The PDK used here is ASAP7 with modified .lib files: the timing, capacitance and power values were changed, while the .lef, .gds and wire RC files are unchanged. All results below are for the modified .lib, and differ from what the original PDK gives.

$ cat src/rtl/aurora_link_supervisor.sv
// Link bring-up and health supervisor for an N-lane Aurora 64B66B channel.
// Sequences reset_pb/pma_init, retries bring-up on timeout and re-inits a link that goes bad.
module aurora_link_supervisor #(
   parameter int NUM_LANES   = 2,
   parameter int CNT_W       = 24,
   parameter int RST_PB_LEAD = 128,
   parameter int PMA_HOLD    = 1024,
   parameter int RST_PB_LAG  = 128,
   parameter int UP_TIMEOUT  = 1000000,
   parameter int DROP_FILTER = 16,
   parameter int SOFT_THRESH = 8,
   parameter int SOFT_WIN    = 65536,
   parameter int MAX_RETRY   = 4
) (
   input  logic                 init_clk,
   input  logic                 system_rst_n,
   input  logic                 channel_up,
   input  logic [NUM_LANES-1:0] lane_up,
   input  logic                 hard_err,
   input  logic                 soft_err,
   input  logic                 force_reinit,
   output logic                 reset_pb,
   output logic                 pma_init,
   output logic                 link_ok,
   output logic                 link_fail,
   output logic [2:0]           state,
   output logic [7:0]           retry_cnt,
   output logic [15:0]          reinit_cnt,
   output logic [2:0]           last_cause
);

   typedef enum logic [2:0] {
      ST_RST_LEAD = 3'd0,
      ST_PMA_ON   = 3'd1,
      ST_PMA_OFF  = 3'd2,
      ST_WAIT_UP  = 3'd3,
      ST_LINK_UP  = 3'd4,
      ST_FAIL     = 3'd5
   } state_t;

   localparam logic [2:0] CAUSE_FORCE   = 3'd1;
   localparam logic [2:0] CAUSE_HARD    = 3'd2;
   localparam logic [2:0] CAUSE_DROP    = 3'd3;
   localparam logic [2:0] CAUSE_SOFT    = 3'd4;
   localparam logic [2:0] CAUSE_TIMEOUT = 3'd5;

   localparam logic [CNT_W-1:0] LEAD_LAST    = CNT_W'(RST_PB_LEAD - 1);
   localparam logic [CNT_W-1:0] HOLD_LAST    = CNT_W'(PMA_HOLD - 1);
   localparam logic [CNT_W-1:0] LAG_LAST     = CNT_W'(RST_PB_LAG - 1);
   localparam logic [CNT_W-1:0] TIMEOUT_LAST = CNT_W'(UP_TIMEOUT - 1);
   localparam logic [CNT_W-1:0] WIN_LAST     = CNT_W'(SOFT_WIN - 1);
   localparam logic [CNT_W-1:0] DROP_LIMIT   = CNT_W'(DROP_FILTER);
   localparam logic [CNT_W-1:0] SOFT_LIMIT   = CNT_W'(SOFT_THRESH);
   localparam logic [CNT_W-1:0] CNT_ONE      = CNT_W'(1);

   // A limit above 255 can never be reached by the saturating retry counter.
   localparam bit         RETRY_BOUNDED = (MAX_RETRY > 0) && (MAX_RETRY < 256);
   localparam logic [7:0] RETRY_LIMIT   = 8'(MAX_RETRY);

   logic [1:0]           ch_sync;
   logic [1:0]           hard_sync;
   logic [2:0]           soft_sync;
   logic [NUM_LANES-1:0] lane_s1;
   logic [NUM_LANES-1:0] lane_s2;

   always_ff @(posedge init_clk or negedge system_rst_n) begin
      if (!system_rst_n) begin
         ch_sync   <= '0;
         hard_sync <= '0;
         soft_sync <= '0;
         lane_s1   <= '0;
         lane_s2   <= '0;
      end else begin
         ch_sync   <= {ch_sync[0], channel_up};
         hard_sync <= {hard_sync[0], hard_err};
         soft_sync <= {soft_sync[1:0], soft_err};
         lane_s1   <= lane_up;
         lane_s2   <= lane_s1;
      end
   end

   logic up;
   logic hard;
   logic soft_rise;

   assign up        = ch_sync[1] & (&lane_s2);
   assign hard      = hard_sync[1];
   assign soft_rise = soft_sync[1] & ~soft_sync[2];

   state_t           st_q, st_d;
   logic [CNT_W-1:0] phase_cnt, phase_d;
   logic [CNT_W-1:0] drop_cnt, drop_d;
   logic [CNT_W-1:0] win_cnt, win_d;
   logic [CNT_W-1:0] soft_cnt, soft_d;
   logic [7:0]       retry_q, retry_d, retry_inc;
   logic [15:0]      reinit_q, reinit_d, reinit_inc;
   logic [2:0]       cause_q, cause_d;
   logic             restart;
   logic             trig;

   assign retry_inc  = (retry_q == 8'hFF) ? retry_q : retry_q + 8'd1;
   assign reinit_inc = (reinit_q == 16'hFFFF) ? reinit_q : reinit_q + 16'd1;

   always_comb begin
      st_d     = st_q;
      phase_d  = phase_cnt + CNT_ONE;
      drop_d   = '0;
      win_d    = '0;
      soft_d   = '0;
      retry_d  = retry_q;
      reinit_d = reinit_q;
      cause_d  = cause_q;
      restart  = 1'b0;
      trig     = 1'b0;

      case (st_q)
         ST_RST_LEAD, ST_PMA_ON, ST_PMA_OFF: begin
            if (force_reinit) begin
               st_d    = ST_RST_LEAD;
               cause_d = CAUSE_FORCE;
               restart = 1'b1;
            end else if (st_q == ST_RST_LEAD && phase_cnt == LEAD_LAST) begin
               st_d = ST_PMA_ON;
            end else if (st_q == ST_PMA_ON && phase_cnt == HOLD_LAST) begin
               st_d = ST_PMA_OFF;
            end else if (st_q == ST_PMA_OFF && phase_cnt == LAG_LAST) begin
               st_d = ST_WAIT_UP;
            end
         end

         ST_WAIT_UP: begin
            // A link that comes up on the timeout cycle is taken, not retried.
            if (force_reinit) begin
               st_d    = ST_RST_LEAD;
               cause_d = CAUSE_FORCE;
            end else if (up) begin
               st_d    = ST_LINK_UP;
               retry_d = 8'd0;
            end else if (phase_cnt == TIMEOUT_LAST) begin
               cause_d = CAUSE_TIMEOUT;
               retry_d = retry_inc;
               st_d    = (RETRY_BOUNDED && retry_inc == RETRY_LIMIT) ? ST_FAIL : ST_RST_LEAD;
            end
         end

         ST_LINK_UP: begin
            drop_d = up ? '0 : drop_cnt + CNT_ONE;
            win_d  = (win_cnt == WIN_LAST) ? '0 : win_cnt + CNT_ONE;
            // An edge landing on the window wrap is counted in the new window.
            soft_d = ((win_cnt == WIN_LAST) ? '0 : soft_cnt) + (soft_rise ? CNT_ONE : '0);
            trig   = 1'b1;
            if (force_reinit) begin
               cause_d = CAUSE_FORCE;
            end else if (hard) begin
               cause_d = CAUSE_HARD;
            end else if (drop_d == DROP_LIMIT) begin
               cause_d = CAUSE_DROP;
            end else if (soft_d >= SOFT_LIMIT) begin
               cause_d = CAUSE_SOFT;
            end else begin
               trig = 1'b0;
            end
            if (trig) begin
               st_d     = ST_RST_LEAD;
               reinit_d = reinit_inc;
            end
         end

         ST_FAIL: begin
            if (force_reinit) begin
               st_d    = ST_RST_LEAD;
               retry_d = 8'd0;
               cause_d = CAUSE_FORCE;
            end
         end

         default: begin
            st_d = ST_RST_LEAD;
         end
      endcase

      if (restart || st_d != st_q || st_q == ST_LINK_UP || st_q == ST_FAIL) begin
         phase_d = '0;
      end
   end

   always_ff @(posedge init_clk or negedge system_rst_n) begin
      if (!system_rst_n) begin
         st_q       <= ST_RST_LEAD;
         phase_cnt  <= '0;
         drop_cnt   <= '0;
         win_cnt    <= '0;
         soft_cnt   <= '0;
         retry_q    <= 8'd0;
         reinit_q   <= 16'd0;
         cause_q    <= 3'd0;
         reset_pb   <= 1'b1;
         pma_init   <= 1'b0;
         link_ok    <= 1'b0;
         link_fail  <= 1'b0;
      end else begin
         st_q       <= st_d;
         phase_cnt  <= phase_d;
         drop_cnt   <= drop_d;
         win_cnt    <= win_d;
         soft_cnt   <= soft_d;
         retry_q    <= retry_d;
         reinit_q   <= reinit_d;
         cause_q    <= cause_d;
         // FAIL parks the core with both resets asserted.
         reset_pb   <= (st_d != ST_WAIT_UP) && (st_d != ST_LINK_UP);
         pma_init   <= (st_d == ST_PMA_ON) || (st_d == ST_FAIL);
         link_ok    <= (st_d == ST_LINK_UP);
         link_fail  <= (st_d == ST_FAIL);
      end
   end

   assign state      = st_q;
   assign retry_cnt  = retry_q;
   assign reinit_cnt = reinit_q;
   assign last_cause = cause_q;

endmodule

$ cat config.mk
export PLATFORM = asap7
export DESIGN_NAME = aurora_link_supervisor
export DESIGN_NICKNAME = d
export VERILOG_FILES = /design/src/rtl/aurora_link_supervisor.sv
export SDC_FILE = /design/constraint.sdc
export NUM_CORES = 1
export LEC_CHECK = 0
export BC_NLDM_LIB_FILES = /design/modified/asap7sc7p5t_AO_RVT_FF_nldm_211120.lib /design/modified/asap7sc7p5t_INVBUF_RVT_FF_nldm_220122.lib /design/modified/asap7sc7p5t_OA_RVT_FF_nldm_211120.lib /design/modified/asap7sc7p5t_SIMPLE_RVT_FF_nldm_211120.lib /design/modified/asap7sc7p5t_SEQ_RVT_FF_nldm_220123.lib
export BUFFER_PORTS_ARGS = -buffer_cell BUFx2_ASAP7_75t_R
export CORE_AREA = 1 1 17.3 17.5
export CORNER = BC
export DETAILED_ROUTE_END_ITERATION = 6
export DIE_AREA = 0 0 18.3 18.5
export REMOVE_ABC_BUFFERS = 1
export SYNTH_ARGS = -nofsm -noshare
export SYNTH_HDL_FRONTEND = slang
export SYNTH_SLANG_ARGS = --single-unit
$ cat constraint.sdc
# times in ps, capacitances in fF
create_clock -name init_clk -period 930 [get_ports init_clk]
set_clock_uncertainty 10 [all_clocks]
set_input_delay 93 -clock init_clk [delete_from_list [all_inputs] [get_ports init_clk]]
set_output_delay 93 -clock init_clk [all_outputs]
set_load 2 [all_outputs]
$ cat asap7_excerpts/config.mk
# From asap7/config.mk (excerpt)
# A value set with ?= is a default, which the design's own settings replace.
export DONT_USE_CELLS          = *x1p*_ASAP7* *xp*_ASAP7*
export DONT_USE_CELLS          += SDF* ICG*
export PLACE_DENSITY ?= 0.60
export MIN_ROUTING_LAYER       ?= M2
export MIN_CLK_ROUTING_LAYER   ?= M4
export MAX_ROUTING_LAYER       ?= M7
$ cat asap7_excerpts/tech.lef
# From asap7/lef/asap7_tech_1x_201209.lef (excerpt)
LAYER M2
  TYPE ROUTING ;
  DIRECTION HORIZONTAL ;
  WIDTH 0.018 ;
  PITCH 0.045 0.036 ;
END M2
LAYER M3
  TYPE ROUTING ;
  DIRECTION VERTICAL ;
  PITCH 0.036 ;
  WIDTH 0.018 ;
END M3
LAYER M4
  TYPE ROUTING ;
  DIRECTION HORIZONTAL ;
  PITCH 0.048 ;
  WIDTH 0.024 ;
END M4
LAYER M5
  TYPE ROUTING ;
  DIRECTION VERTICAL ;
  PITCH 0.048 ;
  WIDTH 0.024 ;
END M5
LAYER M6
  TYPE ROUTING ;
  DIRECTION HORIZONTAL ;
  PITCH 0.064 ;
  WIDTH 0.032 ;
END M6
LAYER M7
  TYPE ROUTING ;
  DIRECTION VERTICAL ;
  PITCH 0.064 ;
  WIDTH 0.032 ;
  TYPE ROUTING ;
  DIRECTION VERTICAL ;
END M7
# From asap7/lef/asap7sc7p5t_28_R_1x_220121a.lef (excerpt)
SITE asap7sc7p5t
  CLASS CORE ;
  SIZE 0.054 BY 0.270 ;
END asap7sc7p5t
$ cat asap7_excerpts/setRC.tcl
# From asap7/setRC.tcl (excerpt)
# Resistance in kohm and capacitance in fF, per um of wire. Final timing uses extracted values instead.
set_layer_rc -layer M2 -resistance 4.62311E-02 -capacitance 1.84542E-01
set_layer_rc -layer M3 -resistance 3.63251E-02 -capacitance 1.53955E-01
set_layer_rc -layer M4 -resistance 2.03083E-02 -capacitance 1.89434E-01
set_layer_rc -layer M5 -resistance 1.93005E-02 -capacitance 1.71593E-01
set_layer_rc -layer M6 -resistance 1.18619E-02 -capacitance 1.76146E-01
set_layer_rc -layer M7 -resistance 1.25311E-02 -capacitance 1.47030E-01
set_wire_rc -signal -resistance 3.23151E-02 -capacitance 1.73323E-01
set_wire_rc -clock -resistance 5.13971E-02 -capacitance 1.44549E-01
$ cat asap7_excerpts/modified/cells.lib
/* modified .lib: these are not the original PDK's values */
/* Excerpt of the modified library that the flow read. It holds, for a selection of cell families,
   the type with the most total area after synthesis (run 1). Some cells of the worst setup path
   after layout (run 1) are included. Delay tables are given for some arcs of that path, cut to the
   rows and columns near its slews and loads. Where several tables fit an arc's edges, the slowest
   sets its delay; tables that set no delay on this path are left out. The other tables are samples,
   cut to their first index points. All files have the units and conditions of the first. Other
   cells, attributes and tables are omitted. */
/* /design/modified/asap7sc7p5t_AO_RVT_FF_nldm_211120.lib (modified) */
library (asap7sc7p5t_AO_RVT_FF_nldm_211120) {
  delay_model : table_lookup;
  capacitive_load_unit (1,ff);
  leakage_power_unit : "1pW";
  time_unit : "1ps";
  voltage_unit : "1V";
  input_threshold_pct_fall : 50;
  input_threshold_pct_rise : 50;
  nom_voltage : 0.77;
  output_threshold_pct_fall : 50;
  output_threshold_pct_rise : 50;
  slew_lower_threshold_pct_fall : 10;
  slew_lower_threshold_pct_rise : 10;
  slew_upper_threshold_pct_fall : 90;
  slew_upper_threshold_pct_rise : 90;
  lu_table_template (delay_template_7x7_x1) {
    variable_1 : input_net_transition;
    variable_2 : total_output_net_capacitance;
  }
  cell (AO21x1_ASAP7_75t_R) {
    area : 0.08748;
    leakage_power () {
      value : 95.1375;
    }
    pin (Y) {
      direction : output;
      function : "(A1 * A2) + (B)";
      timing () {
        related_pin : "A1";
        timing_sense : positive_unate;
        timing_type : combinational;
        cell_rise (delay_template_7x7_x1) {
          index_1 ("5, 10");
          index_2 ("0.72, 1.44, 2.88");
          values ( \
            "9.59829, 11.369, 14.5405", \
            "10.2817, 12.0553, 15.2226" \
          );
        }
      }
    }
    pin (A1) {
      direction : input;
      capacitance : 0.582808;
    }
    pin (A2) {
      direction : input;
      capacitance : 0.596123;
    }
    pin (B) {
      direction : input;
      capacitance : 0.596395;
    }
  }
}
/* /design/modified/asap7sc7p5t_INVBUF_RVT_FF_nldm_220122.lib (modified) */
library (asap7sc7p5t_INVBUF_RVT_FF_nldm_211120) {
  lu_table_template (delay_template_7x7_x1) {
    variable_1 : input_net_transition;
    variable_2 : total_output_net_capacitance;
  }
  cell (BUFx2_ASAP7_75t_R) {
    area : 0.0729;
    leakage_power () {
      value : 133.947;
    }
    pin (Y) {
      direction : output;
      function : "A";
      timing () {
        related_pin : "A";
        timing_sense : positive_unate;
        timing_type : combinational;
        cell_rise (delay_template_7x7_x1) {
          index_1 ("5, 10, 20");
          index_2 ("1.44, 2.88");
          values ( \
            "11.0364, 13.0254", \
            "12.3625, 14.3464", \
            "14.7126, 16.6842" \
          );
        }
      }
    }
    pin (A) {
      direction : input;
      capacitance : 0.473174;
    }
  }
  cell (INVx1_ASAP7_75t_R) {
    area : 0.04374;
    leakage_power () {
      value : 56.426;
    }
    pin (Y) {
      direction : output;
      function : "!A";
      timing () {
        related_pin : "A";
        timing_sense : negative_unate;
        timing_type : combinational;
        cell_rise (delay_template_7x7_x1) {
          index_1 ("5, 10");
          index_2 ("0.72, 1.44");
          values ( \
            "4.27289, 5.8976", \
            "5.48885, 7.2811" \
          );
        }
      }
    }
    pin (A) {
      direction : input;
      capacitance : 0.574321;
    }
  }
}
/* /design/modified/asap7sc7p5t_OA_RVT_FF_nldm_211120.lib (modified) */
library (asap7sc7p5t_OA_RVT_FF_nldm_211120) {
  lu_table_template (delay_template_7x7_x1) {
    variable_1 : input_net_transition;
    variable_2 : total_output_net_capacitance;
  }
  cell (OA211x2_ASAP7_75t_R) {
    area : 0.11664;
    pin (Y) {
      direction : output;
      function : "(A1 * B * C) + (A2 * B * C)";
      timing () {
        related_pin : "C";
        timing_sense : positive_unate;
        timing_type : combinational;
        when : "(A1 * A2 * B)";
        cell_fall (delay_template_7x7_x1) {
          index_1 ("40, 80, 160");
          index_2 ("1.44, 2.88, 5.76");
          values ( \
            "33.97, 36.5144, 40.5155", \
            "44.4613, 47.1685, 51.3403", \
            "59.6917, 62.67, 67.2217" \
          );
        }
      }
    }
    pin (A1) {
      direction : input;
      capacitance : 0.546578;
    }
    pin (A2) {
      direction : input;
      capacitance : 0.576123;
    }
    pin (B) {
      direction : input;
      capacitance : 0.441387;
    }
    pin (C) {
      direction : input;
      capacitance : 0.451734;
    }
  }
  cell (OA21x2_ASAP7_75t_R) {
    area : 0.10206;
    leakage_power () {
      value : 246.257;
    }
    pin (Y) {
      direction : output;
      function : "(A1 * B) + (A2 * B)";
    }
    pin (A1) {
      direction : input;
      capacitance : 0.624541;
    }
    pin (A2) {
      direction : input;
      capacitance : 0.654975;
    }
    pin (B) {
      direction : input;
      capacitance : 0.642684;
    }
  }
}
/* /design/modified/asap7sc7p5t_SIMPLE_RVT_FF_nldm_211120.lib (modified) */
library (asap7sc7p5t_SIMPLE_RVT_FF_nldm_250407) {
  lu_table_template (delay_template_7x7) {
    variable_1 : input_net_transition;
    variable_2 : total_output_net_capacitance;
  }
  power_lut_template (power_template_7x7) {
    variable_1 : input_transition_time;
    variable_2 : total_output_net_capacitance;
  }
  cell (AND3x1_ASAP7_75t_R) {
    area : 0.08748;
    cell_leakage_power : 79.3132;
    leakage_power () {
      value : 79.3132;
    }
    pin (Y) {
      direction : output;
      function : "(A * B * C)";
      internal_power () {
        related_pin : "C";
        rise_power (power_template_7x7) {
          index_1 ("5, 10, 20");
          index_2 ("0.72, 1.44");
          values ( \
            "0.46352, 0.476108", \
            "0.449852, 0.462304", \
            "0.437171, 0.445317" \
          );
        }
      }
    }
    pin (A) {
      direction : input;
      capacitance : 0.561857;
    }
    pin (B) {
      direction : input;
      capacitance : 0.526704;
    }
    pin (C) {
      direction : input;
      capacitance : 0.555059;
    }
  }
  cell (AND4x2_ASAP7_75t_R) {
    area : 0.11664;
    pin (Y) {
      direction : output;
      function : "(A * B * C * D)";
      timing () {
        related_pin : "D";
        timing_sense : positive_unate;
        timing_type : combinational;
        cell_fall (delay_template_7x7) {
          index_1 ("40, 80, 160");
          index_2 ("1.44, 2.88");
          values ( \
            "22.5021, 24.6518", \
            "28.9784, 31.2999", \
            "37.7442, 40.3221" \
          );
        }
      }
    }
    pin (A) {
      direction : input;
      capacitance : 0.564889;
    }
    pin (B) {
      direction : input;
      capacitance : 0.527732;
    }
    pin (C) {
      direction : input;
      capacitance : 0.525776;
    }
    pin (D) {
      direction : input;
      capacitance : 0.541024;
    }
  }
  cell (NAND2x1_ASAP7_75t_R) {
    area : 0.08748;
    cell_leakage_power : 134.362;
    leakage_power () {
      value : 134.362;
    }
    pin (Y) {
      direction : output;
      function : "(!A) + (!B)";
      timing () {
        related_pin : "A";
        timing_sense : negative_unate;
        timing_type : combinational;
        cell_rise (delay_template_7x7) {
          index_1 ("5, 10, 20");
          index_2 ("0.72, 1.44");
          values ( \
            "8.29779, 10.4402", \
            "10.0516, 12.2068", \
            "13.1549, 15.7193" \
          );
        }
      }
      internal_power () {
        related_pin : "B";
        rise_power (power_template_7x7) {
          index_1 ("5, 10");
          index_2 ("0.72, 1.44, 2.88");
          values ( \
            "0.233093, 0.254846, 0.274749", \
            "0.212594, 0.231467, 0.253419" \
          );
        }
      }
    }
    pin (A) {
      direction : input;
      capacitance : 1.04661;
    }
    pin (B) {
      direction : input;
      capacitance : 1.04813;
    }
  }
  cell (NOR2x1_ASAP7_75t_R) {
    area : 0.08748;
    cell_leakage_power : 101.838;
    leakage_power () {
      value : 101.838;
    }
    pin (Y) {
      direction : output;
      function : "(!A * !B)";
      timing () {
        related_pin : "A";
        timing_sense : negative_unate;
        timing_type : combinational;
        cell_rise (delay_template_7x7) {
          index_1 ("5, 10, 20");
          index_2 ("0.72, 1.44");
          values ( \
            "5.97205, 7.63477", \
            "7.04476, 8.76055", \
            "8.42676, 10.4725" \
          );
        }
      }
    }
    pin (A) {
      direction : input;
      capacitance : 0.936918;
    }
    pin (B) {
      direction : input;
      capacitance : 0.949603;
    }
  }
  cell (OR3x1_ASAP7_75t_R) {
    area : 0.08748;
    cell_leakage_power : 93.1926;
    leakage_power () {
      value : 93.1926;
    }
    pin (Y) {
      direction : output;
      function : "(A) + (B) + (C)";
    }
    pin (A) {
      direction : input;
      capacitance : 0.745212;
    }
    pin (B) {
      direction : input;
      capacitance : 0.699033;
    }
    pin (C) {
      direction : input;
      capacitance : 0.736746;
    }
  }
  cell (OR3x2_ASAP7_75t_R) {
    area : 0.10206;
    pin (Y) {
      direction : output;
      function : "(A) + (B) + (C)";
      timing () {
        related_pin : "A";
        timing_sense : positive_unate;
        timing_type : combinational;
        cell_fall (delay_template_7x7) {
          index_1 ("40, 80, 160");
          index_2 ("11.52, 23.04, 46.08");
          values ( \
            "42.1606, 54.6566, 78.4929", \
            "49.5357, 62.2224, 86.1227", \
            "60.3512, 73.0169, 97.1159" \
          );
        }
      }
    }
    pin (A) {
      direction : input;
      capacitance : 0.746211;
    }
    pin (B) {
      direction : input;
      capacitance : 0.698973;
    }
    pin (C) {
      direction : input;
      capacitance : 0.733485;
    }
  }
  cell (TIEHIx1_ASAP7_75t_R) {
    area : 0.04374;
    cell_leakage_power : 1.1416;
    leakage_power () {
      value : 1.1416;
    }
    pin (H) {
      direction : output;
      function : "1";
    }
  }
  cell (XNOR2x2_ASAP7_75t_R) {
    area : 0.16038;
    cell_leakage_power : 172.889;
    leakage_power () {
      value : 172.889;
    }
    pin (Y) {
      direction : output;
      function : "(A * B) + (!A * !B)";
      timing () {
        related_pin : "B";
        timing_sense : non_unate;
        timing_type : combinational;
        cell_rise (delay_template_7x7) {
          index_1 ("5, 10, 20");
          index_2 ("1.44, 2.88");
          values ( \
            "17.0355, 18.9449", \
            "18.2683, 20.1718", \
            "20.4811, 22.3835" \
          );
        }
      }
    }
    pin (A) {
      direction : input;
      capacitance : 0.844147;
    }
    pin (B) {
      direction : input;
      capacitance : 0.791185;
    }
  }
}
/* /design/modified/asap7sc7p5t_SEQ_RVT_FF_nldm_220123.lib (modified) */
library (asap7sc7p5t_SEQ_RVT_FF_nldm_220123) {
  lu_table_template (delay_template_7x7) {
    variable_1 : input_net_transition;
    variable_2 : total_output_net_capacitance;
  }
  power_lut_template (passive_power_template_7x1) {
    variable_1 : input_transition_time;
  }
  cell (DFFASRHQNx1_ASAP7_75t_R) {
    area : 0.37908;
    leakage_power () {
      value : 347.021;
    }
    pin (QN) {
      direction : output;
      function : "IQN";
      timing () {
        related_pin : "CLK";
        timing_sense : non_unate;
        timing_type : rising_edge;
        cell_fall (delay_template_7x7) {
          index_1 ("5, 10, 20");
          index_2 ("1.44, 2.88, 5.76");
          values ( \
            "41.6539, 48.1593, 58.0816", \
            "43.2372, 49.7433, 59.6626", \
            "46.1171, 52.6321, 62.5519" \
          );
        }
      }
    }
    pin (CLK) {
      direction : input;
      capacitance : 0.417616;
      internal_power () {
        when : "(!D * !RESETN * !SETN * !QN)";
        rise_power (passive_power_template_7x1) {
          index_1 ("5, 10");
          values ( \
            "0.431505, 0.425261" \
          );
        }
      }
    }
    pin (D) {
      direction : input;
      capacitance : 0.517446;
    }
    pin (RESETN) {
      direction : input;
      capacitance : 0.666414;
    }
    pin (SETN) {
      direction : input;
      capacitance : 0.966502;
    }
    ff (IQN,IQNN) {
      clear : "!SETN";
      clocked_on : "CLK";
      next_state : "!D";
      preset : "!RESETN";
    }
  }
}
The following results are with the modified .lib, not the original.
Word-level counts from Yosys, hierarchy flattened
Index checks and enable logic that the tools add are counted.
{"block": "word_totals", "word_cells": 112, "reg_bits": 141, "output_inout_bits": 34}
{"block": "op_classes", "muxes": 41, "add_sub_neg": 6, "reduce_logical": 17, "n_bitwise": 4, "n_lt_le_gt_ge": 1, "n_eq_ne": 26}
{"operator": "24-bit two-way mux", "count": 7}
{"operator": "24-bit by 1-bit adder with 24-bit output (second input constant)", "count": 3}
{"operator": "3-bit two-way mux", "count": 18}
{"operator": "8-bit two-way mux", "count": 5}
{"operator": "24-bit by 1-bit adder with 24-bit output", "count": 1}
{"operator": "24-bit by 10-bit == test with 1-bit output (second input constant)", "count": 1}
{"operator": "24-bit by 16-bit == test with 1-bit output (second input constant)", "count": 1}
{"operator": "24-bit by 20-bit == test with 1-bit output (second input constant)", "count": 1}
{"operator": "24-bit by 5-bit == test with 1-bit output (second input constant)", "count": 1}
{"operator": "24-bit by 7-bit == test with 1-bit output (second input constant)", "count": 1}
{"operator": "24-bit by 4-bit >= comparator with 1-bit output (second input constant)", "count": 1}
{"operator": "16-bit by 1-bit adder with 16-bit output (second input constant)", "count": 1}
{"operator": "16-bit == test (second input constant)", "count": 1}
{"operator": "8-bit one-hot mux with 2 select lines", "count": 1}
{"operator": "3-bit == test (second input constant)", "count": 4}
{"operator": "3-bit != test (second input constant)", "count": 4}
{"operator": "3-bit one-hot mux with 4 select lines", "count": 1}
{"operator": "3-bit one-hot mux with 3 select lines", "count": 1}
{"operator": "8-bit by 1-bit adder with 8-bit output (second input constant)", "count": 1}
{"operator": "8-bit by 3-bit == test with 1-bit output (second input constant)", "count": 1}
{"operator": "8-bit == test (second input constant)", "count": 1}
{"operator": "1-bit two-way mux", "count": 8}
{"operator": "3-bit by 1-bit == test with 1-bit output (second input constant)", "count": 2}
{"operator": "3-bit by 2-bit == test with 1-bit output (second input constant)", "count": 2}
{"operator": "18 further kinds", "count": 27}

Depth between registers and ports, before layout
Gate-level depths: netlist (run 1).
{"block": "depth", "depth_word": 17, "mapped_depth": 13, "mapped_depth_nobuf": 9}

Worst setup path after synthesis (run 1)
OpenSTA, ideal clock, no wires.
{"block": "synth_path", "kind": "register to register", "from": "register win_cnt[0]", "to": "register cause_q[0], in the netlist last_cause[0]", "required_ps": 905.0, "slack_ps": 594.4, "synth_period_minus_slack_ps": 335.6, "arrival_time_ps": 310.7, "stages_incl_launch_ff": 12, "cell_sequence": "DFFASRHQNx1 -> OR4x2 -> OR5x1 -> BUFx6f -> OR3x2 -> OA211x2 -> OR3x1 -> OR5x1 -> OR5x2 -> BUFx6f -> NAND2x1 -> OA22x2"}
{"block": "synth_via", "elab_chain_len": 6}
{"item": "start: declaration", "line": "93", "rtl": "logic [CNT_W-1:0] win_cnt, win_d;"}
{"item": "start signal: assignment", "line": "205", "rtl": "win_cnt <= win_d;"}
{"item": "24-bit by 16-bit == test with 1-bit output", "line": "150", "rtl": "soft_d = ((win_cnt == WIN_LAST) ? '0 : soft_cnt) + (soft_rise ? CNT_ONE : '0);"}
{"item": "24-bit two-way mux", "line": "150"}
{"item": "24-bit by 1-bit adder with 24-bit output", "line": "150"}
{"item": "24-bit by 4-bit >= comparator with 1-bit output", "line": "158", "rtl": "end else if (soft_d >= SOFT_LIMIT) begin"}
{"item": "5-bit != test (no source line)"}
{"item": "5-bit AND reduction (no source line)"}
{"item": "end signal: assignment", "line": "209", "rtl": "cause_q <= cause_d;"}
{"item": "end: declaration", "line": "97", "rtl": "logic [2:0] cause_q, cause_d;"}
No other way between the ends.
A chain may end at the register's enable or synchronous reset.

Worst setup path after layout (run 1)
{"block": "layout_path", "from": "register win_cnt[0]", "to": "register reinit_q[2], in the netlist reinit_cnt[2]"}
{"block": "layout_via", "elab_chain_len": 10}
{"item": "24-bit by 16-bit == test with 1-bit output", "line": "150"}
{"item": "24-bit two-way mux", "line": "150"}
{"item": "24-bit by 1-bit adder with 24-bit output", "line": "150"}
{"item": "24-bit by 4-bit >= comparator with 1-bit output", "line": "158"}
{"item": "1-bit two-way mux", "line": "158"}
{"item": "1-bit two-way mux", "line": "156", "rtl": "end else if (drop_d == DROP_LIMIT) begin"}
{"item": "1-bit two-way mux", "line": "154", "rtl": "end else if (hard) begin"}
{"item": "1-bit two-way mux", "line": "152", "rtl": "if (force_reinit) begin"}
{"item": "1-bit two-way mux", "line": "116", "rtl": "case (st_q)"}
{"item": "3-bit AND reduction (no source line)"}
{"item": "end signal: assignment", "line": "208", "rtl": "reinit_q <= reinit_d;"}
{"item": "end: declaration", "line": "96", "rtl": "logic [15:0] reinit_q, reinit_d, reinit_inc;"}
No other way between the ends. The select of a mux whose other input is x is not followed.

The excerpt's cells in the synthesized netlist (run 1)
{"lib_cell": "DFFASRHQNx1", "count": 141, "area_um2": 53.450}
{"lib_cell": "AND3x1", "count": 73, "area_um2": 6.386}
{"lib_cell": "NAND2x1", "count": 57, "area_um2": 4.986}
{"lib_cell": "OR3x1", "count": 53, "area_um2": 4.636}
{"lib_cell": "XNOR2x2", "count": 21, "area_um2": 3.368}
{"lib_cell": "INVx1", "count": 70, "area_um2": 3.062}
{"lib_cell": "NOR2x1", "count": 35, "area_um2": 3.062}
{"lib_cell": "OA21x2", "count": 28, "area_um2": 2.858}
{"lib_cell": "BUFx2", "count": 25, "area_um2": 1.822}
{"lib_cell": "AO21x1", "count": 17, "area_um2": 1.487}
{"lib_cell": "OA211x2", "count": 10, "area_um2": 1.166}
{"lib_cell": "AND4x2", "count": 8, "area_um2": 0.933}
{"lib_cell": "OR3x2", "count": 2, "area_um2": 0.204}
{"lib_cell": "TIEHIx1", "count": 1, "area_um2": 0.044}
{"lib_cell": "types not in the excerpt (27)", "count": 252, "area_um2": 29.699}
{"lib_cell": "all cells", "count": 793, "area_um2": 117.165}

Slew, load and delay along the final worst setup path (run 1)
Extracted parasitics: loads include the wires, and delays are computed at the effective capacitance, not at the whole load.
{"block": "layout_launch", "kind": "register to register", "launch_clk_at_ps": 48.2}
{"lib_cell": "DFFASRHQNx1", "pins": "CLK -> QN", "edges": "rise -> fall", "wire_delay_in_ps": 0.0, "in_slew_ps": 8.9, "fanout": 5, "load_cap_fF": 4.37, "cell_delay_ps": 54.4}
{"lib_cell": "OR4x2", "pins": "D -> Y", "edges": "fall -> fall", "wire_delay_in_ps": 0.2, "in_slew_ps": 36.8, "fanout": 5, "load_cap_fF": 4.35, "cell_delay_ps": 36.8}
{"lib_cell": "OR5x1", "pins": "E -> Y", "edges": "fall -> fall", "wire_delay_in_ps": 0.5, "in_slew_ps": 18.4, "fanout": 10, "load_cap_fF": 9.93, "cell_delay_ps": 52.8}
{"lib_cell": "OR3x2", "pins": "A -> Y", "edges": "fall -> fall", "wire_delay_in_ps": 1.5, "in_slew_ps": 53.5, "fanout": 35, "load_cap_fF": 27.67, "cell_delay_ps": 57.7}
{"lib_cell": "OA211x2", "pins": "C -> Y", "edges": "fall -> fall", "wire_delay_in_ps": 9.2, "in_slew_ps": 77.4, "fanout": 2, "load_cap_fF": 1.27, "cell_delay_ps": 43.4}
{"lib_cell": "OR3x1", "pins": "B -> Y", "edges": "fall -> fall", "wire_delay_in_ps": 0.1, "in_slew_ps": 10.7, "fanout": 1, "load_cap_fF": 0.68, "cell_delay_ps": 17.9}
{"lib_cell": "OR5x1", "pins": "C -> Y", "edges": "fall -> fall", "wire_delay_in_ps": 0.1, "in_slew_ps": 7.3, "fanout": 2, "load_cap_fF": 1.34, "cell_delay_ps": 28.9}
{"lib_cell": "OR5x2", "pins": "B -> Y", "edges": "fall -> fall", "wire_delay_in_ps": 0.1, "in_slew_ps": 13.0, "fanout": 17, "load_cap_fF": 13.48, "cell_delay_ps": 48.7}
{"lib_cell": "AND4x2", "pins": "D -> Y", "edges": "fall -> fall", "wire_delay_in_ps": 4.5, "in_slew_ps": 45.2, "fanout": 1, "load_cap_fF": 0.75, "cell_delay_ps": 22.3}
{"lib_cell": "XNOR2x2", "pins": "B -> Y", "edges": "fall -> rise", "wire_delay_in_ps": 0.1, "in_slew_ps": 5.9, "fanout": 1, "load_cap_fF": 0.59, "cell_delay_ps": 16.1}
{"block": "layout_path_end", "arrival_time_ps": 443.5, "required_ps": 954.0, "slack_ps": 510.5}

The following results are with the modified .lib, not the original.
==> reports/summary.txt, run 1 <==
M3 wire length - 1.004 mm
Count of final hold-check violations - 0
DR vias - 7690
Status - finished, final reports clean
Final worst slack - 510.5 ps
Vias in the first global route - 6901
Final TNS setup - 0 ps
Worst hold slack - 18.43 ps
CTS max path bufs - 2
Highest Clock Rate - 2384 MHz
M4 routed WL - 108 um
First-pass GRT wire length - 3.298 mm
Synth Instances - 793
Horiz. Die Dim - 18.30 um
All-Layer GR Usage - 7.295%
Final Core Density - 49.89%
Synth area leader - DFFASRHQNx1
Total core area - 263.3 sq um
Global route overflow - 0
Hold Path Class - register to register
Synth async-reset ratio - 100.0%
Arr. time, crit path - 443 ps
WL M2 - 872 um
Post-CTS setup buffers - 0
Final setup fails - 0
N_diodes - 0
Area grow syn2layout - 12.12%
Slew Limit Fails - 0
WP data required - 954 ps
Starting Density - 44.50%
CTS Buf Count - 17
Max-slew headroom - 24.98%
FF-to-FF path depth - 9
Syn Area/Cell - 0.1477 sq um
Fin crit share - 45.10%
Critical Path Source Type - register
Synth warnings - 1
Area contributors post-synth - DFFASRHQNx1 (46%), AND3x1 (5.5%), NAND2x1 (4.3%)
Min cycle time layout - 419.5 ps
Max Used Layer - M5
Wire length per cell - 1.860 um
Clock latency on the worst-skew pair - 49 ps
Drt total wl - 2.026 mm
Worst Setup SP - win_cnt[0]$_DFF_PN0_
IO buf count - 41
Multi-input gate area - 57.28 sq um
Die H - 18.50 um
Overall Power - 393.1 uW
Max H-tree Level - 4
Detail Route Antenna Nets - 0
Critical Path End - reinit_cnt[2]$_DFFE_PN0P_
Final HPWL DP - 1.401 mm
Flops & latches, synth - 141
Worst Path Max Fanout - 35
Primary FF master, synth - DFFASRHQNx1
RSZ-0062 raised after global routing - no
# DRC - 0
Die footprint - 338.6 sq um
Leakage - 0.1021 uW
Gpl congestion - 0.5459
Sequential share of the synthesized area - 45.62%
Via/cell ratio - 7.062
R2R setup slack - 511 ps
Setup CP Type - register to register
Max-cap violations - 0
DP Worst Slack - 517.6 ps
Least-Margin Pin Slew - 240.1 ps
First-pass DRT Iterations - 4
Reg-to-reg startpoint - win_cnt[0]$_DFF_PN0_
Max IR drop VDD - 1.155 mV
Nets - 966
Power per cell area - 2993 nW/um^2
Top cell type's share of synthesized area - 45.62%
DRT iter0 DRCs - 205
Row cnt - 60
Worst R2R End - reinit_cnt[2]$_DFFE_PN0P_
Synth cell types - 41
Root Driver - BUFx4
Boundary pin count - 42
Crit end category - register
TritonCTS clock tree - built
Sequential Area - 53.45 sq um
Largest net degree at the start of global routing - 90
CTS clk-pin slew, worst paths - 9 ps
Synth Cell Area - 117.2 sq um
Sink Count - 141
Cts hold-fix bufs - 0
CTS resizes - 0
Layout fillers - 1452
Fraction of layout cells with a size suffix above 1 - 26.11%
-- area by class of cell --
cell class / instances / share of cell area, %
multi-input combinational: 543 / 43.61
sequential: 141 / 40.69
tie: 141 / 4.695
clock buffer: 20 / 2.986
tap: 120 / 2.664
timing repair buffer: 43 / 2.408
inverter: 71 / 2.375
clock inverter: 10 / 0.5771
-- worst max-delay path, stage by stage, from the launching register on --
cell and delay [ps]:
DFFASRHQNx1 54, OR4x2 37, OR5x1 53, OR3x2 58, OA211x2 43, OR3x1 18
OR5x1 29, OR5x2 49, AND4x2 22, XNOR2x2 16
-- flip-flops by register name, indices dropped and copies added, names as in the netlist, 3 cells and up --
signal,cells
retry_cnt,8
soft_sync,3
win_cnt,24
soft_cnt,24
last_cause,3
drop_cnt,24
phase_cnt,24
state,3
reinit_cnt,16
-- metal layers --
layer / vias to the layer above / global-route usage [%]
M1: 2928 / -
M2: 4433 / 17.98
M3: 281 / 14.38
M4: 48 / 1.791
M5: 0 / 1.644
M6: 0 / 0
M7: - / 0
-- worst min path at each step --
| stage | from | slack [ps] | to | cells after the start |
|---|---|---|---|---|
| after floorplan | ch_sync[0]$_DFF_PN0_ | 20 | ch_sync[1]$_DFF_PN0_ | 1 |
| after global placement | lane_s1[0]$_DFF_PN0_ | 20 | lane_s2[0]$_DFF_PN0_ | 1 |
| after detailed placement | lane_s1[1]$_DFF_PN0_ | 20 | lane_s2[1]$_DFF_PN0_ | 1 |
| after CTS | soft_sync[0]$_DFF_PN0_ | 19 | soft_sync[1]$_DFF_PN0_ | 1 |
| after global routing | soft_sync[0]$_DFF_PN0_ | 20 | soft_sync[1]$_DFF_PN0_ | 1 |
| final | soft_sync[0]$_DFF_PN0_ | 18 | soft_sync[1]$_DFF_PN0_ | 1 |
-- cells in the mapped netlist (10+ instances only) --
cell           n
AND2x2        44
OA211x2       10
AND3x1        73
AO21x1        17
OR3x1         53
XOR2x2        18
AOI21x1       10
XNOR2x2       21
NOR3x1        11
OR4x1         27
NAND2x1       57
AND4x1        18
OR5x1         16
NOR2x1        35
BUFx2         25
OR2x2         27
OA21x2        28
INVx1         70
OAI21x1       22
DFFASRHQNx1  141
-- kinds of logic after synthesis --
| family | share of synthesized area [%] |
|---|---|
| XOR/XNOR | 6.384 |
| flip-flops | 45.62 |
| buffers and inverters | 5.450 |
| AO/OA/AOI/OAI | 10.47 |
| AND/OR/NAND/NOR | 32.04 |
| other | 0.03733 |
-- placed cells by master (no fill, tap or decap), drive strengths merged, types with 17 or more instances in the layout --
| master | count |
|---|---|
| DFFASRHQN | 141 |
| TIEHI | 141 |
| INV | 81 |
| AND3 | 73 |
| BUF | 63 |
| OR3 | 60 |
| NAND2 | 57 |
| AND2 | 44 |
| NOR2 | 35 |
| OR4 | 32 |
| OA21 | 28 |
| XNOR2 | 28 |
| OR2 | 27 |
| AND4 | 26 |
| OAI21 | 22 |
| XOR2 | 18 |
| AO21 | 17 |
| OR5 | 17 |
-- per-stage QoR --
step | area, sq um | instances
detailed placement | 126.7 | 1059
finish | 131.4 | 1089
CTS | 131.4 | 1089
global placement | 126.7 | 1059
floorplan | 120.0 | 896
global route | 131.4 | 1089
-- power by group --
| group | internal, uW | switching, uW |
|---|---|---|
| clock network | 102 | 81.7 |
| registers | 185 | 2.38 |
| logic | 7.14 | 15.4 |
| total | 294 | 99.5 |
No activity file was read; power rests on OpenSTA's default activity.
==> inputs of run 2 (changes only) <==
- PLACE_DENSITY: not set -> 0.65
- clock period: 930 -> 370 ps (I/O delays scaled with it)
The following results are with the modified .lib, not the original.
==> reports/summary.txt, run 2 (synthesis results as in run 1) <==
# DRC - 0 (unchanged)
Crit end category - register
Horiz. Die Dim - 18.30 um (unchanged)
Row cnt - 60 (unchanged)
WP buf/inv - 0 (unchanged)
Fraction of layout cells with a size suffix above 1 - 28.18% (+2.1 points)
Boundary pin count - 42 (unchanged)
Fin crit share - 97.22% (+52 points)
Status - finished, final reports clean
N_diodes - 0 (unchanged)
Root Driver - BUFx4
TritonCTS clock tree - built
All-Layer GR Usage - 7.489% (+0.19 points)
Via/cell ratio - 7.087 (+0.36%)
CTS max path bufs - 2 (unchanged)
CTS clk-pin slew, worst paths - 9 ps (about the same)
CTS resizes - 0 (unchanged)
Die H - 18.50 um (unchanged)
Max IR drop VDD - 3.930 mV (+240%)
Worst Path Max Fanout - 17 (-51%)
Nets - 993 (+2.8%)
Critical path depth - 9 (unchanged)
FF-to-FF path depth - 9 (unchanged)
Overall Power - 991.9 uW (+150%)
Largest net degree at the start of global routing - 73 (-19%)
Vias in the first global route - 7154 (+3.7%)
CP delay by family, top - simple AND/OR/NAND/NOR gates
DRT iter0 DRCs - 231 (+13%)
DR vias - 7916 (+2.9%)
First-pass DRT Iterations - 5 (+1)
Starting Density - 44.50% (unchanged)
Power per cell area - 7418 nW/um^2 (+150%)
Setup CP Type - register to register
Leakage - 0.1058 uW (+3.6%)
RSZ-0062 raised after global routing - no
Count of final hold-check violations - 0 (unchanged)
Global route overflow - 0 (unchanged)
Critical Path Source Type - register
Detail Route Antenna Nets - 0 (unchanged)
Least-Margin Pin Slew - 115.8 ps (-124.3 ps)
Total core area - 263.3 sq um (unchanged)
Gpl congestion - 0.5478 (+0.35%)
Worst hold path cell count - 4 (+3)
Critical Path, Cell by Cell - OR4x2 > OR5x1 > OR3x2 > OA211x2 > OR3x1 > OR5x1 > OR5x2 > AND4x2 > XNOR2x2
Final HPWL DP - 1.441 mm (+2.8%)
Hold Path Class - input pin to register
WP data required - 393 ps (-561 ps)
Die footprint - 338.6 sq um (unchanged)
Max-slew headroom - 63.83% (+39 points)
Most frequent cells in the layout - DFFASRHQNx1 (141), TIEHIx1 (141), AND3x1 (73)
Clock latency on the worst-skew pair - 50 ps (about the same)
Sink Count - 141 (unchanged)
Most frequent CP cell - OR5x1
Min cycle time layout - 359.7 ps (-59.74 ps)
Post-CTS setup buffers - 0 (unchanged)
IO buf count - 41 (unchanged)
Max-cap violations - 0 (unchanged)
Area grow syn2layout - 14.12%
CTS Buf Count - 17 (unchanged)
Crit-path slowest cell - DFFASRHQNx1
Worst hold slack - 4.468 ps (-13.96 ps)
Max H-tree Level - 4 (unchanged)
Highest Clock Rate - 2780 MHz (+17%)
Slew Limit Fails - 0 (unchanged)
Arr. time, crit path - 383 ps (-60 ps)
Worst stage delay on the critical path - 53 ps (-5 ps)
Drt total wl - 2.045 mm (+0.94%)
Final setup fails - 0 (unchanged)
First-pass GRT wire length - 3.397 mm (+3.0%)
Wire length per cell - 1.831 um (-1.6%)
-- run 2: routing by layer --
metal	GRT usage, %	wire length [um]	vias to the layer above
M1	-	-	2983
M2	18.56	886	4593
M3	14.74	1013	296
M4	1.471	102	44
M5	2.001	42	0
M6	0	0	0
M7	0	0	-
-- run 2: repair_timing --
item,CTS,global route
hold endpoints to repair,40,0
setup endpoints to repair,0,0
hold buffers,18,0
-- run 2: where the power goes --
| group | leakage, uW | internal, uW | switching (uW) |
|---|---|---|---|
| registers | 0.0271 | 464 | 5.90 |
| logic | 0.0720 | 21.1 | 40.1 |
| clock network | 0.00666 | 260 | 201 |
-- run 2: worst paths after layout --
kind | slack (ps) | endpoint | start
min in group asynchronous | 5 | phase_cnt[16]$_DFF_PN0_ | system_rst_n
worst min-delay path | 4 | soft_sync[0]$_DFF_PN0_ | soft_err
worst max-delay path | 10 | reinit_cnt[2]$_DFFE_PN0P_ | win_cnt[1]$_DFF_PN0_
worst max register to register | 10 | reinit_cnt[2]$_DFFE_PN0P_ | win_cnt[1]$_DFF_PN0_
worst min register to register | 18 | ch_sync[1]$_DFF_PN0_ | ch_sync[0]$_DFF_PN0_
max in group asynchronous | 277 | reinit_cnt[14]$_DFFE_PN0P_ | system_rst_n
-- run 2: final cells by class --
type                            count  area, sq um
Fill cell                        1368        129.6
Clock buffer                       21        4.039
Timing Repair Buffer               70        5.438
Clock inverter                     10       0.7144
Sequential cell                   141        53.45
Multi-Input combinational cell    543        57.28
Tap cell                          120        3.499
Tie cell                          141        6.167
Inverter                           71        3.120
-- run 2: worst reg2reg max path, stage delays in order (launching register included) --
cell and delay, ps:
DFFASRHQNx1 53, OR4x2 37, OR5x1 33, OR3x2 36
OA211x2 37, OR3x1 18, OR5x1 29, OR5x2 49
AND4x2 28, XNOR2x2 16
-- run 2: metrics by stage --
stage | util [%] | setup TNS (ps) | setup slack, ps | area, sq um | std cells
finish | 50.78 | 0 | 10.27 | 133.7 | 1117
global route | 50.78 | 0 | 3.666 | 133.7 | 1117
CTS | 50.78 | 0 | 14.92 | 133.7 | 1117
detailed placement | 48.48 | 0 | 18.16 | 127.6 | 1068
global placement | 48.48 | 0 | 20.48 | 127.6 | 1068
floorplan | - | -131.0 | -13.14 | 120.0 | 896
==> inputs of run 3 (changes only) <==
- CORE_AREA: 1 1 17.3 17.5 -> 1 1 15.6 15.8
- DIE_AREA: 0 0 18.3 18.5 -> 0 0 16.6 16.8
- PLACE_DENSITY: 0.65 -> 0.78
The following results are with the modified .lib, not the original.
==> reports/summary.txt, run 3 (synthesis results as in run 1) <==
Status - finished, final reports clean
Switching part of the total - 25.33% (+0.46 points)
CTS clk-pin slew, worst paths - 10 ps (about the same)
Hold Path Class - input pin to register
Count of final hold-check violations - 0 (unchanged)
Final TNS setup - 0 ps (unchanged)
Critical Path Source Type - register
DP Worst Slack - 18.63 ps (+0.4694 ps)
Psw - 259.4 uW (+5.2%)
Row cnt - 54 (-10%)
Fin crit share - 96.71% (-0.51 points)
DR vias - 7803 (-1.4%)
Starting Density - 55.32% (+11 points)
Max H-tree Level - 4 (unchanged)
Vias in the first global route - 7220 (+0.92%)
Final instance area - 134.2 sq um (+0.34%)
First-pass GRT wire length - 3.323 mm (-2.2%)
Nets - 996 (+0.30%)
CTS max path bufs - 2 (unchanged)
Detail Route Antenna Nets - 0 (unchanged)
Reg-to-reg startpoint - win_cnt[1]$_DFF_PN0_
Final setup fails - 0 (unchanged)
Area grow syn2layout - 14.51%
Final worst slack - 12.17 ps (+1.892 ps)
Gpl congestion - 0.5656 (+3.2%)
TritonCTS clock tree - built
All-Layer GR Usage - 8.902% (+1.4 points)
Horiz. Die Dim - 16.60 um (-9.3%)
Worst Path Max Fanout - 17 (unchanged)
N_diodes - 0 (unchanged)
Worst hold slack - 2.815 ps (-1.653 ps)
Total core area - 211.8 sq um (-20%)
Arr. time, crit path - 384 ps (about the same)
Via/cell ratio - 7.036 (-0.72%)
Root Driver - BUFx4
Reg power frac - 45.9% (-1.5 points)
Final HPWL DP - 1.406 mm (-2.5%)
Slew Limit Fails - 0 (unchanged)
CTS Buf Count - 17 (unchanged)
Max-cap violations - 0 (unchanged)
RSZ-0062 raised after global routing - no
Min-delay src - hard_err
Crit end category - register
Least-Margin Pin Slew - 94.17 ps (-21.59 ps)
Fraction of layout cells with a size suffix above 1 - 28.47% (+0.29 points)
IO buf count - 41 (unchanged)
Max-slew headroom - 70.57% (+6.7 points)
First-pass DRT Iterations - 5 (unchanged)
Global route overflow - 0 (unchanged)
Max IR drop VDD - 2.760 mV (-30%)
Clock latency on the worst-skew pair - 52 ps (+2 ps)
Worst Setup SP - win_cnt[1]$_DFF_PN0_
Wire length per cell - 1.803 um (-1.5%)
# DRC - 0 (unchanged)
Highest Clock Rate - 2795 MHz (+0.53%)
Clock power frac - 48.1% (+1.6 points)
WP data required - 396 ps (+2 ps)
P_int - 764.6 uW (+2.6%)
DRT iter0 DRCs - 246 (+6.5%)
Boundary pin count - 42 (unchanged)
Setup CP Type - register to register
# placed instances - 1059 (-0.84%)
Post-CTS setup buffers - 0 (unchanged)
Power per cell area - 7633 nW/um^2 (+2.9%)
Die H - 16.80 um (-9.2%)
Comb power frac - 6.0% (-0.2 points)
Final Non-Filler Cells - 1109 (-0.72%)
CTS resizes - 0 (unchanged)
Largest net degree at the start of global routing - 70 (-4.1%)
Leakage - 0.1069 uW (+1.1%)
Drt total wl - 1.999 mm (-2.2%)
Placement Cell Area - 127.5 sq um (-0.11%)
Sink Count - 141 (unchanged)
Most frequent cells in the layout - DFFASRHQNx1 (141), TIEHIx1 (141), AND3x1 (73)
Min cycle time layout - 357.8 ps (-1.892 ps)
Die footprint - 278.9 sq um (-18%)
[run 3: cell count changes in the layout (fill, tap and decap cells not counted), sizes merged]
cell / previous run / this run
BUF: 91 / 94
CKINVDC: 0 / 1
[run 3: stage by stage]
step	util, %	total power, uW
2_1_floorplan	-	517.2
3_5_place_dp	60.20	535.6
3_3_place_gp	60.20	535.2
5_1_grt	63.35	1050
6_report	63.35	1024
4_1_cts	63.35	1029
[run 3: worst paths after layout]
path | to | slack (ps) | cells after the start
worst min register to register | soft_sync[1]$_DFF_PN0_ | 17 | 1
worst max-delay path | reinit_cnt[2]$_DFFE_PN0P_ | 12 | 10
worst min-delay path | hard_sync[0]$_DFF_PN0_ | 3 | 4
max in group asynchronous | soft_cnt[22]$_DFF_PN0_ | 267 | 4
min in group asynchronous | win_cnt[5]$_DFF_PN0_ | 7 | 3
worst max register to register | reinit_cnt[2]$_DFFE_PN0P_ | 12 | 10
[run 3: routing by layer]
metal	part of all wire (%)	wire length (um)	up-vias	track usage (%)
M5	2.2	44	0	2.260
M4	7.4	147	49	1.891
M7	0	0	-	0
M3	52	1031	399	18.56
M2	39	775	4367	20.81
M1	-	-	2988	-
M6	0	0	0	0
[run 3: final cells by class]
cell class	instances	area [sq um]
flip-flops and latches	141	53.45
repair buffers	73	5.642
clock inverters	11	1.108
well taps	108	3.149
clock buffers	21	4.243
fillers	1104	77.62
multi-input cells	543	57.28
inverters	71	3.120
tie cells	141	6.167
[run 3: worst max-delay path, cell delays in order, from the launching register on]
cell	delay (ps)
DFFASRHQNx1	54
OR4x2	37
OR5x1	32
OR3x2	35
BUFx3	21
OA21x2	12
OR3x1	18
OR5x1	29
OR5x2	50
AND4x2	22
XNOR2x2	16
[run 3: timing repair]
| action | in CTS | in global routing |
|---|---|---|
| endpoints found under the setup margin | 0 | 0 |
| hold buffers | 18 | 0 |
| endpoints found under the hold margin | 37 | 0 |
[run 3: power groups by stage]
| stage | clock network, uW | registers [uW] | logic (uW) |
|---|---|---|---|
| after floorplan | 0 | 478 | 39.5 |
| after global placement | 0 | 478 | 56.8 |
| after detailed placement | 0 | 479 | 57.1 |
| after CTS | 498 | 470 | 60.7 |
| after global routing | 515 | 470 | 65.8 |
| final | 493 | 470 | 61.3 |
